==> config.mk <==
export PLATFORM = ihp-sg13g2
export DESIGN_NAME = dram_read_engine
export DESIGN_NICKNAME = d
export VERILOG_FILES = /design/src/rtl/dram_read_engine.sv
export SDC_FILE = /design/constraint.sdc
export NUM_CORES = 1
export LEC_CHECK = 0
export BUFFER_PORTS_ARGS = -buffer_cell sg13g2_buf_2
export CORE_MARGIN = 20
export CORE_UTILIZATION = 31
export CTS_CLUSTER_DIAMETER = 60
export DETAILED_ROUTE_END_ITERATION = 8
export HOLD_SLACK_MARGIN = 0.12
export SYNTH_ARGS = -nofsm -noshare
export SYNTH_HDL_FRONTEND = slang
export SYNTH_SLANG_ARGS = --single-unit
==> constraint.sdc <==
create_clock -name CLK -period 6.23 [get_ports CLK]
set_input_delay 0.3115 -clock CLK [delete_from_list [all_inputs] [get_ports CLK]]
set_output_delay 0.3115 -clock CLK [all_outputs]
set_load 0.005 [all_outputs]
==> src/rtl/dram_read_engine.sv <==
`default_nettype none
// ============================================================================
// dram_read_engine: splits a word-count read request into 4 KB-safe AXI4 INCR
// bursts and streams the returned words, in address order, to the consumer.
// Revision: 1.0
// ============================================================================
module dram_read_engine #(
  parameter int MAX_BURST = 16,
  parameter int ADDR_W    = 32
) (
  input  logic              CLK,
  input  logic              RST,
  input  logic              kick,
  output logic              busy,
  input  logic [31:0]       read_num,
  input  logic [31:0]       read_addr,
  output logic [31:0]       buf_dout,
  output logic              buf_we,
  output logic              err,
  output logic [ADDR_W-1:0] m_axi_araddr,
  output logic [7:0]        m_axi_arlen,
  output logic [2:0]        m_axi_arsize,
  output logic [1:0]        m_axi_arburst,
  output logic              m_axi_arvalid,
  input  logic              m_axi_arready,
  input  logic [31:0]       m_axi_rdata,
  input  logic [1:0]        m_axi_rresp,
  input  logic              m_axi_rlast,
  input  logic              m_axi_rvalid,
  output logic              m_axi_rready
);

  typedef enum logic [2:0] {
    S_IDLE = 3'd0,
    S_CALC = 3'd1,
    S_AR   = 3'd2,
    S_R    = 3'd3,
    S_DONE = 3'd4
  } state_t;

  localparam logic [8:0] C_MAX_BURST = 9'(MAX_BURST);

  state_t            state_q, state_d;
  logic [31:0]       cur_addr_q, cur_addr_d;
  logic [31:0]       remaining_q, remaining_d;
  logic [8:0]        len_q, len_d;
  logic [8:0]        beat_q, beat_d;
  logic [ADDR_W-1:0] araddr_q, araddr_d;
  logic [7:0]        arlen_q, arlen_d;
  logic [31:0]       buf_dout_q, buf_dout_d;
  logic              buf_we_q, buf_we_d;
  logic              err_q, err_d;

  logic [12:0]       page_bytes;
  logic [10:0]       page_words;
  logic [8:0]        rem_cap;
  logic [8:0]        burst_len;
  logic              last_beat;

  // Burst length: bounded by what is left, MAX_BURST and the words to the next 4 KB page.
  always_comb begin
    page_bytes = 13'h1000 - {1'b0, cur_addr_q[11:0]};
    page_words = page_bytes[12:2];
    rem_cap    = (remaining_q > {23'd0, C_MAX_BURST}) ? C_MAX_BURST : remaining_q[8:0];
    burst_len  = ({2'b00, rem_cap} > page_words) ? page_words[8:0] : rem_cap;
    last_beat  = (beat_q == (len_q - 9'd1));
  end

  always_comb begin
    state_d     = state_q;
    cur_addr_d  = cur_addr_q;
    remaining_d = remaining_q;
    len_d       = len_q;
    beat_d      = beat_q;
    araddr_d    = araddr_q;
    arlen_d     = arlen_q;
    buf_dout_d  = buf_dout_q;
    buf_we_d    = 1'b0;
    err_d       = err_q;

    case (state_q)
      S_IDLE: begin
        if (kick) begin
          cur_addr_d  = read_addr & 32'hFFFF_FFFC;
          remaining_d = read_num;
          err_d       = 1'b0;
          state_d     = S_CALC;
        end
      end
      S_CALC: begin
        if (remaining_q == 32'd0) begin
          state_d = S_DONE;
        end else begin
          len_d    = burst_len;
          araddr_d = ADDR_W'(cur_addr_q);
          // A 256-beat burst has low byte 0, so the 8-bit subtract still yields 255.
          arlen_d  = burst_len[7:0] - 8'd1;
          state_d  = S_AR;
        end
      end
      S_AR: begin
        if (m_axi_arready) begin
          cur_addr_d  = cur_addr_q + {21'd0, len_q, 2'b00};
          remaining_d = remaining_q - {23'd0, len_q};
          beat_d      = 9'd0;
          state_d     = S_R;
        end
      end
      S_R: begin
        if (m_axi_rvalid) begin
          buf_dout_d = m_axi_rdata;
          buf_we_d   = 1'b1;
          beat_d     = beat_q + 9'd1;
          if (m_axi_rresp != 2'b00 || m_axi_rlast != last_beat) begin
            err_d = 1'b1;
          end
          if (last_beat) begin
            state_d = (remaining_q == 32'd0) ? S_DONE : S_CALC;
          end
        end
      end
      S_DONE: begin
        state_d = S_IDLE;
      end
      default: begin
        state_d = S_IDLE;
      end
    endcase
  end

  always_ff @(posedge CLK or posedge RST) begin
    if (RST) begin
      state_q     <= S_IDLE;
      cur_addr_q  <= 32'd0;
      remaining_q <= 32'd0;
      len_q       <= 9'd0;
      beat_q      <= 9'd0;
      araddr_q    <= '0;
      arlen_q     <= 8'd0;
      buf_dout_q  <= 32'd0;
      buf_we_q    <= 1'b0;
      err_q       <= 1'b0;
    end else begin
      state_q     <= state_d;
      cur_addr_q  <= cur_addr_d;
      remaining_q <= remaining_d;
      len_q       <= len_d;
      beat_q      <= beat_d;
      araddr_q    <= araddr_d;
      arlen_q     <= arlen_d;
      buf_dout_q  <= buf_dout_d;
      buf_we_q    <= buf_we_d;
      err_q       <= err_d;
    end
  end

  assign busy          = (state_q != S_IDLE);
  assign m_axi_arvalid = (state_q == S_AR);
  assign m_axi_rready  = (state_q == S_R);
  assign m_axi_araddr  = araddr_q;
  assign m_axi_arlen   = arlen_q;
  assign m_axi_arsize  = 3'b010;
  assign m_axi_arburst = 2'b01;
  assign buf_dout      = buf_dout_q;
  assign buf_we        = buf_we_q;
  assign err           = err_q;

endmodule
`default_nettype wire
==> flow_metrics.env, run 1 <==
export IMPL_tns_ns=0
export IMPL_max_stage_delay_ns=0.30
export IMPL_fmax_mhz=429
export IMPL_cts_setup_buffers=0
export IMPL_rsz0062_at_grt="false"
export IMPL_grt_pass1_vias=7775
export IMPL_setup_viol=0
export IMPL_overflow=0
export IMPL_synth_distinct_cells=40
export IMPL_wl_metal2_microns=18500
export IMPL_dr_pass1_iters=4
export IMPL_ir_drop_v=0.00315
export IMPL_ys_warnings_count=1
export IMPL_wl_metal4_microns=968
export IMPL_status="finished, violations left"
export IMPL_cts_clk_slew_worst_paths_ns=0.03
export IMPL_antenna_found_initial=0
export IMPL_combPwrFrac_pct=22.2
export IMPL_worst_pin_slew_ns=0.506
export IMPL_reg2reg_from="remaining_q[26]"
export IMPL_htree_num_levels=5
export IMPL_drt_iter0_drc=350
export IMPL_fin_nets=1304
export IMPL_slowest_stage="nor4_2"
export IMPL_grt_max_degree=17
export IMPL_start_kind="flop"
export IMPL_vias=7657
export IMPL_synth_area_sq_um=15100
export IMPL_clock_path_buffers=3
export IMPL_synth_cells=932
export IMPL_die_area_sq_um=68100
export IMPL_track_usage_pct=7.23
export IMPL_drive_gt1_share_pct=20.2
export IMPL_metal3_length_microns=18500
export IMPL_synth_seq_area_share_pct=47.9
export IMPL_drv_fanout=1
export IMPL_hp_class="in2reg"
export IMPL_fin_ws_ns=3.90
export IMPL_drtAntennaViolNets=0
export IMPL_p_seq_share_pct=47.8
export IMPL_drt_drc_violations_left=0
export IMPL_grt_pass1_wl_microns=56500
export IMPL_synthToLayoutAreaGrowth_pct=23.0
export IMPL_end_kind="flop"
export IMPL_skew_ns=0.00729
export IMPL_maxCapViolations=0
export IMPL_fin_crit_sh_pct=37.4
export IMPL_most_common_layout_cells="buf_2 (176), dfrbpq_1 (148), o21ai_1 (127)"
export IMPL_cp_max_fo=8
export IMPL_gp_congestion=0.577
export IMPL_crit_path_start="remaining_q[26]"
export IMPL_postSynthAreaPerCell_sq_um=16.3
export IMPL_chipWidth_microns=261
export IMPL_internal_power_mw=2.78
export IMPL_cpMostUsedCell="buf_1"
export IMPL_wl_per_cell_microns=31.3
export IMPL_taps=0
export IMPL_top_layer_used="Metal4"
export IMPL_post_place_ws_ns=3.91
export IMPL_crit_arrival_ns=2.57
export IMPL_max_slew_margin_rel_pct=79.8
export IMPL_wl_microns=37900
export IMPL_viasPerCell=6.33
export IMPL_ys_flop_type="dfrbpq_1"
export IMPL_fp_dieH_microns=261
export IMPL_critPathKind="reg2reg"
export IMPL_cts_sinks=148
export IMPL_min_period_ns=2.33
export IMPL_final_common_cell="buf_2"
export IMPL_post_cts_resized=0
export IMPL_switching_power_uw=929
export IMPL_io_pins=186
export IMPL_cts_tree="built"
export IMPL_finalPower_mw=3.71
export IMPL_dp_hpwl_microns=28900
export IMPL_slew_viol_final=0
export IMPL_violations="max-fanout violations"
export IMPL_num_rows=57
export IMPL_p_clk_share_pct=30.0
export IMPL_power_leakage_nw=1920
export IMPL_synth_seq_cells=148
export IMPL_path_cells="nor4_2, nand4_1, nor3_2, nand3b_1, nand3b_1, buf_1, buf_1, buf_1, buf_1, nand2_1, o21ai_1"
export IMPL_clock_latency_ns=0.37
export IMPL_power_density_nw_per_um2=199
export IMPL_swShare_pct=25.0
export IMPL_clock_root_buffer="buf_8"
export IMPL_io_buffers=176
export IMPL_cts_hold_buf=32
export IMPL_cts_made_buffers=49
export IMPL_hold_violations=0
export IMPL_initial_core_util_pct=31.8
export IMPL_coreArea_sq_um=47600
export IMPL_required_ns=6.47
export IMPL_diodes=0
export IMPL_hp_start="read_num[14]"
registers in the layout, indices dropped and copies added, names as in the netlist:
| name | count |
|---|---|
| cur_addr_q | 30 |
| err | 1 |
| buf_dout | 32 |
| len_q | 5 |
| remaining_q | 32 |
| beat_q | 9 |
| m_axi_araddr | 30 |
| state_q | 3 |
| m_axi_arlen | 5 |
| buf_we | 1 |
path summary, 6_finish.rpt:
check	slack, ns	depth (start not counted)	to
max	3.90	11	m_axi_arlen[3]
min	0.14	3	remaining_q[14]
max reg2reg	3.90	11	m_axi_arlen[3]
min reg2reg	0.28	2	m_axi_arlen[2]
max in group asynchronous	4.76	7	m_axi_araddr[25]
min in group asynchronous	0.29	2	buf_dout[11]
per-layer routing:
layer   up-vias  track usage, %
Metal5        -               0
Metal4        0          0.0821
Metal3      186            12.6
Metal2     3555            16.6
Metal1     3916               -
logic make-up after synthesis:
kind of cell           Yosys count  synth area share (%)
flip-flops                     148                  47.9
other                            2                0.0958
multiplexers                    57                  6.85
XOR/XNOR                        13                  1.25
AO/OA/AOI/OAI                  240                  15.7
AND/OR/NAND/NOR                334                  20.2
buffers and inverters          138                  8.04
cells in the mapped netlist, types with 5 or more instances:
cell | n | share of area [%]
nand2_1 | 70 | 3.4
nand4_1 | 19 | 1.4
inv_1 | 44 | 1.6
mux2_1 | 55 | 6.6
nand3b_1 | 8 | 0.67
nor3_2 | 5 | 0.54
o21ai_1 | 127 | 7.6
and4_1 | 7 | 0.67
or2_1 | 9 | 0.54
and2_1 | 17 | 1.0
buf_8 | 11 | 1.7
and3_1 | 8 | 0.67
xnor2_1 | 9 | 0.86
nor2_1 | 68 | 3.3
nor2b_1 | 7 | 0.42
nand3_1 | 41 | 2.5
nor4_1 | 16 | 1.2
a22oi_1 | 30 | 2.1
buf_4 | 7 | 0.67
a21o_1 | 15 | 1.3
nand2b_1 | 20 | 1.2
buf_2 | 15 | 0.90
buf_1 | 59 | 2.8
a21oi_1 | 50 | 3.0
a221oi_1 | 14 | 1.3
dfrbpq_1 | 148 | 48
nor3_1 | 27 | 1.6
through the flow:
| stage | hold WS (ns) | instances | instance area (sq um) | utilization [%] |
|---|---|---|---|---|
| 2_1_floorplan | 0.270 | 937 | 15200 | - |
| 5_1_grt | 0.122 | 1210 | 18600 | 39.2 |
| 3_5_place_dp | 0.276 | 1114 | 16500 | 34.7 |
| 3_3_place_gp | 0.274 | 1114 | 16500 | 34.7 |
| 4_1_cts | 0.123 | 1207 | 18600 | 39.1 |
| 6_report | 0.142 | 1210 | 18600 | 39.2 |
power groups by stage:
stage | registers, mW | logic (mW) | clock network [mW]
finish | 1.77 | 0.824 | 1.11
global route | 1.80 | 0.915 | 1.17
CTS | 1.77 | 0.826 | 1.12
detailed placement | 1.78 | 0.807 | 0
global placement | 1.77 | 0.797 | 0
floorplan | 1.74 | 0.580 | 0
layout make-up:
type,count,area [sq um]
clock inverters,12,65.3
flip-flops and latches,148,7250
multi-input cells,644,6660
repair buffers,305,2850
clock buffers,49,1500
fillers,2985,28900
inverters,45,247
tie cells,7,50.8
critical path, delay by kind of cell, from the launching register on:
kind	cells	cell delay, ns
DFF	1	0.22
and+or+nand+nor	6	1.27
buffers and inverters	4	0.66
AOI/OAI and AO/OA	1	0.04
(Power assumes the default switching activity.)
==> run 2, diff against run 1 <==
clock period = 2.3 ns   (was 6.23 ns; I/O delays follow)
==> flow_metrics.env, run 2 (synthesis gave the netlist of run 1 again) <==
export IMPL_status="finished, violations left"
export IMPL_violations="max-fanout violations"
export IMPL_drt_drc_violations_left=0
export IMPL_p_clk_share_pct=29.7
export IMPL_setup_viol=0
export IMPL_required_ns=2.54
export IMPL_reg2reg_from="remaining_q[9]"
export IMPL_clock_path_buffers=3
export IMPL_clock_root_buffer="buf_8"
export IMPL_num_rows=57
export IMPL_crit_family="simple AND/OR/NAND/NOR gates"
export IMPL_path_depth=9
export IMPL_max_stage_delay_ns=0.28
export IMPL_taps=0
export IMPL_cts_clk_slew_worst_paths_ns=0.03
export IMPL_swShare_pct=25.1
export IMPL_start_kind="flop"
export IMPL_dp_hpwl_microns=29000
export IMPL_switching_power_mw=2.55
export IMPL_drt_iter0_drc=332
export IMPL_path_buf_inv=2
export IMPL_vias=7950
export IMPL_synthToLayoutAreaGrowth_pct=30.4
export IMPL_viasPerCell=6.21
export IMPL_min_period_ns=1.95
export IMPL_io_buffers=176
export IMPL_dr_pass1_iters=5
export IMPL_power_density_nw_per_um2=514
export IMPL_fmax_mhz=512
export IMPL_whs_ns=0.279
export IMPL_maxCapViolations=0
export IMPL_most_common_layout_cells="buf_2 (182), dfrbpq_1 (148), o21ai_1 (127)"
export IMPL_io_pins=186
export IMPL_fin_nets=1374
export IMPL_critPathKind="reg2reg"
export IMPL_hold_violations=0
export IMPL_initial_core_util_pct=31.8
export IMPL_grt_pass1_vias=8180
export IMPL_diodes=0
export IMPL_internal_power_mw=7.60
export IMPL_skew_ns=0.0134
export IMPL_tns_ns=0
export IMPL_crit_path_start="remaining_q[9]"
export IMPL_grt_pass1_wl_microns=58700
export IMPL_wl_per_cell_microns=30.4
export IMPL_hp_class="reg2reg"
export IMPL_ir_drop_v=0.00585
export IMPL_end_kind="flop"
export IMPL_clock_latency_ns=0.37
export IMPL_multi_input_area_sq_um=6660
export IMPL_drtAntennaViolNets=0
export IMPL_chipWidth_microns=261
export IMPL_cts_made_buffers=49
export IMPL_worst_pin_slew_ns=0.368
export IMPL_hp_start="m_axi_araddr[3]"
export IMPL_wl_microns=38900
export IMPL_path_cells="nor4_1, nand2_1, nor3_2, nand3b_1, nand3b_1, buf_1, buf_1, nand2_1, o21ai_1"
export IMPL_regArea_sq_um=7250
export IMPL_combPwrFrac_pct=22.9
export IMPL_coreArea_sq_um=47600
export IMPL_drv_fanout=1
export IMPL_antenna_found_initial=0
export IMPL_dpl_cell_area_sq_um=16600
export IMPL_cts_tree="built"
export IMPL_finalPower_mw=10.2
export IMPL_power_leakage_nw=1890
export IMPL_final_common_cell="buf_2"
export IMPL_p_seq_share_pct=47.4
export IMPL_slowest_stage="nor4_1"
export IMPL_reg2reg_depth=9
export IMPL_die_area_sq_um=68100
export IMPL_fillers=2885
export IMPL_fin_crit_sh_pct=84.9
export IMPL_htree_num_levels=5
export IMPL_fp_dieH_microns=261
export IMPL_hold_depth=2
export IMPL_fin_area_sq_um=19800
export IMPL_cp_max_fo=8
export IMPL_cts_setup_buffers=0
export IMPL_gp_congestion=0.577
export IMPL_cts_sinks=148
export IMPL_overflow=0
export IMPL_max_slew_margin_rel_pct=85.3
export IMPL_slew_viol_final=0
export IMPL_drive_gt1_share_pct=19.8
export IMPL_rsz0062_at_grt="false"
export IMPL_track_usage_pct=7.45
export IMPL_crit_arrival_ns=2.19
export IMPL_grt_max_degree=17
==> run 2: cell count changes in the layout (fill, tap and decap cells not counted) <==
cell,previous run,this run
dlygate4sd3_1,35,100
buf_2,176,182
buf_1,94,91
buf_4,0,2
inv_1,56,55
inv_2,1,2
==> run 2: path summary, 6_finish.rpt <==
kind | slack (ns) | to
min | 0.28 | m_axi_araddr[3]
max in group asynchronous | 1.23 | remaining_q[10]
min reg2reg | 0.28 | m_axi_araddr[3]
min in group asynchronous | 0.39 | m_axi_araddr[30]
max reg2reg | 0.35 | m_axi_arlen[1]
max | 0.35 | m_axi_arlen[1]
==> run 2: worst register-to-register path, stage by stage, from the launching register on <==
cell and delay (ns):
dfrbpq_1 0.23, nor4_1 0.28, nand2_1 0.17, nor3_2 0.25, nand3b_1 0.20, nand3b_1 0.18
buf_1 0.21, buf_1 0.19, nand2_1 0.08, o21ai_1 0.04
==> run 2: power by group through the flow <==
stage	combinational [mW]	sequential [mW]	clock (mW)
after floorplan	1.57	4.68	0
after global placement	2.16	4.80	0
after detailed placement	2.18	4.83	0
after CTS	2.32	4.81	3.04
after global routing	2.58	4.89	3.17
final	2.33	4.81	3.01
==> run 2: layout make-up <==
cell class	count	area share (%)
sequential	148	36.7
clock inverter	12	0.331
tie	7	0.257
inverter	45	1.26
multi-input combinational	644	33.7
clock buffer	49	7.61
timing repair buffer	375	20.1
==> run 2: metal layers <==
metal | wire (microns) | track usage, % | share of wire [%]
Metal2 | 19000 | 17.4 | 49
Metal3 | 18800 | 12.6 | 48
Metal4 | 1190 | 0.253 | 3.0
Metal5 | 0 | 0 | 0
==> run 2: metrics by stage <==
step                      setup WS, ns  instances  util (%)
after floorplan                  0.690        937         -
after global placement           0.329       1119      34.8
after detailed placement         0.326       1119      34.8
after CTS                        0.323       1280      41.5
after global routing            0.0826       1280      41.5
final                            0.347       1280      41.5
==> run 2: repair_timing <==
| item | 4_1_cts | 5_1_grt |
|---|---|---|
| endpoints found under the setup margin | 0 | 0 |
| hold buffers | 100 | 0 |
| endpoints found under the hold margin | 103 | 0 |
| gates resized for setup | 0 | 0 |
==> run 3, diff against run 2 <==
ABC_AREA = 1   (was unset)
clock period = 2 ns   (was 2.3 ns; I/O delays follow)
==> flow_metrics.env, run 3 <==
export IMPL_cp_max_fo=4
export IMPL_violations="max-fanout violations, negative setup slack"
export IMPL_maxCapViolations=0
export IMPL_skew_ns=0.00438
export IMPL_drv_fanout=1
export IMPL_synthTopCellsByArea="dfrbpq_1 (50%), o21ai_1 (9.0%), nand2_1 (8.2%)"
export IMPL_clock_path_buffers=3
export IMPL_cpMostUsedCell="buf_1"
export IMPL_io_pins=186
export IMPL_hold_violations=0
export IMPL_htree_num_levels=5
export IMPL_synth_cells=964
export IMPL_dp_hpwl_microns=27000
export IMPL_ir_drop_v=0.0129
export IMPL_coreArea_sq_um=45600
export IMPL_max_slew_margin_rel_pct=88.1
export IMPL_max_stage_delay_ns=0.20
export IMPL_clock_latency_ns=0.37
export IMPL_fin_ws_ns=-0.242
export IMPL_fp_dieH_microns=256
export IMPL_grt_pass1_wl_microns=55800
export IMPL_synth_seq_area_share_pct=50.1
export IMPL_synthToLayoutAreaGrowth_pct=44.9
export IMPL_critPathKind="reg2reg"
export IMPL_initial_core_util_pct=31.7
export IMPL_yosysTopAreaCell="dfrbpq_1"
export IMPL_diodes=0
export IMPL_start_kind="flop"
export IMPL_finalPower_mw=13.8
export IMPL_required_ns=2.24
export IMPL_gp_congestion=0.555
export IMPL_drt_iter0_drc=335
export IMPL_track_usage_pct=7.28
export IMPL_final_common_cell="buf_1"
export IMPL_ys_warnings_count=1
export IMPL_io_buffers=176
export IMPL_grt_pass1_vias=8330
export IMPL_slowest_stage="dfrbpq_2"
export IMPL_end_kind="flop"
export IMPL_status="finished, violations left"
export IMPL_setup_viol=27
export IMPL_fillers=2678
export IMPL_dr_pass1_iters=4
export IMPL_synth_area_sq_um=14500
export IMPL_min_period_ns=2.24
export IMPL_power_leakage_nw=1700
export IMPL_cts_tree="built"
export IMPL_antenna_found_initial=0
export IMPL_chipWidth_microns=256
export IMPL_taps=0
export IMPL_worst_pin_slew_ns=0.298
export IMPL_synth_distinct_cells=33
export IMPL_fin_crit_sh_pct=112
export IMPL_die_area_sq_um=65600
export IMPL_drt_drc_violations_left=0
export IMPL_ys_flop_type="dfrbpq_1"
export IMPL_whs_ns=0.186
export IMPL_clock_root_buffer="buf_8"
export IMPL_synth_top_cell_area_share_pct=50.1
export IMPL_power_density_nw_per_um2=659
export IMPL_grt_max_degree=17
export IMPL_cts_sinks=148
export IMPL_wl_per_cell_microns=25.1
export IMPL_crit_arrival_ns=2.49
export IMPL_cts_made_buffers=49
export IMPL_rsz0062_at_grt="true"
export IMPL_viasPerCell=5.48
export IMPL_fin_nets=1581
export IMPL_postSynthAreaPerCell_sq_um=15.0
export IMPL_most_common_layout_cells="buf_1 (206), buf_2 (202), o21ai_1 (144)"
export IMPL_drtAntennaViolNets=0
export IMPL_synth_commonest_cells="nand2_1 (163), dfrbpq_1 (148), o21ai_1 (144)"
export IMPL_synth_seq_cells=148
export IMPL_hp_class="in2async"
export IMPL_wl_microns=37300
export IMPL_multi_input_area_sq_um=6350
export IMPL_overflow=0
export IMPL_vias=8150
export IMPL_num_rows=56
export IMPL_cts_clk_slew_worst_paths_ns=0.03
export IMPL_fmax_mhz=446
export IMPL_regArea_sq_um=7260
export IMPL_drive_gt1_share_pct=24.7
export IMPL_yosysMostFrequentCell="nand2_1"
export IMPL_slew_viol_final=0
[run 3: per-layer routing]
layer | up-vias | global-route usage (%) | share of wire, % | wire length (microns)
Metal1 | 4342 | - | - | -
Metal2 | 3707 | 17.4 | 53 | 19700
Metal3 | 101 | 12.2 | 46 | 17000
Metal4 | 0 | 0.0200 | 1.6 | 581
Metal5 | - | 0 | 0 | 0
[run 3: report_power, final]
group / switching (mW) / internal (mW) / total, mW
clock: 1.05 / 2.39 / 3.44
sequential: 0.607 / 5.83 / 6.44
combinational: 2.06 / 1.88 / 3.94
[run 3: cell families (layout without fill, tap and decap cells)]
| group | after synthesis | in the layout | share of synthesized area [%] |
|---|---|---|---|
| AND/OR/NAND/NOR | 363 | 363 | 20.5 |
| multiplexers | 35 | 35 | 4.39 |
| AO/OA/AOI/OAI | 229 | 229 | 14.8 |
| flip-flops | 148 | 148 | 50.1 |
| other | 2 | 7 | 0.100 |
| buffers and inverters | 164 | 682 | 7.87 |
| XOR/XNOR | 23 | 23 | 2.31 |
[run 3: cell type report]
type	instances	area share (%)
timing repair buffer	516	24.4
tie	7	0.242
clock inverter	12	0.312
sequential	148	34.7
multi-input combinational	650	30.3
clock buffer	49	7.17
inverter	105	2.96
[run 3: metrics by stage]
step	TNS, ns	utilization, %	instances	setup WS [ns]	instance area, sq um
floorplan	-0.242	-	969	-0.0516	14500
global placement	-0.414	37.0	1258	-0.0858	16900
detailed placement	-0.868	37.0	1258	-0.100	16900
CTS	-0.146	44.7	1456	-0.0519	20400
global route	-8.19	46.0	1487	-0.331	21000
finish	-2.18	46.0	1487	-0.242	21000
[run 3: worst paths after layout]
check / startpoint / endpoint / slack (ns) / cells after the start
worst min-delay path: RST / buf_dout[1] / 0.19 / 3
worst max-delay path: len_q[1] / remaining_q[1] / -0.24 / 28
min in group CLK: m_axi_araddr[22] / m_axi_araddr[22] / 0.29 / 2
max in group asynchronous: RST / buf_dout[12] / 1.27 / 5
worst max register to register: len_q[1] / remaining_q[1] / -0.24 / 28
worst min register to register: m_axi_araddr[22] / m_axi_araddr[22] / 0.29 / 2
[run 3: what timing repair did]
item,in CTS,in global routing
setup endpoints to repair,34,109
hold buffers,101,0
gates resized for setup,11,98
setup buffers,36,76
hold endpoints to repair,98,0
pin swaps,7,39
[run 3: critical path: cells and delay by family (launching register included)]
family | cells | cell delay, ns
and+or+nand+nor | 1 | 0.04
AOI/OAI and AO/OA | 2 | 0.14
DFF | 1 | 0.20
buffers and inverters | 24 | 1.60
xor gates and xnor gates | 1 | 0.14
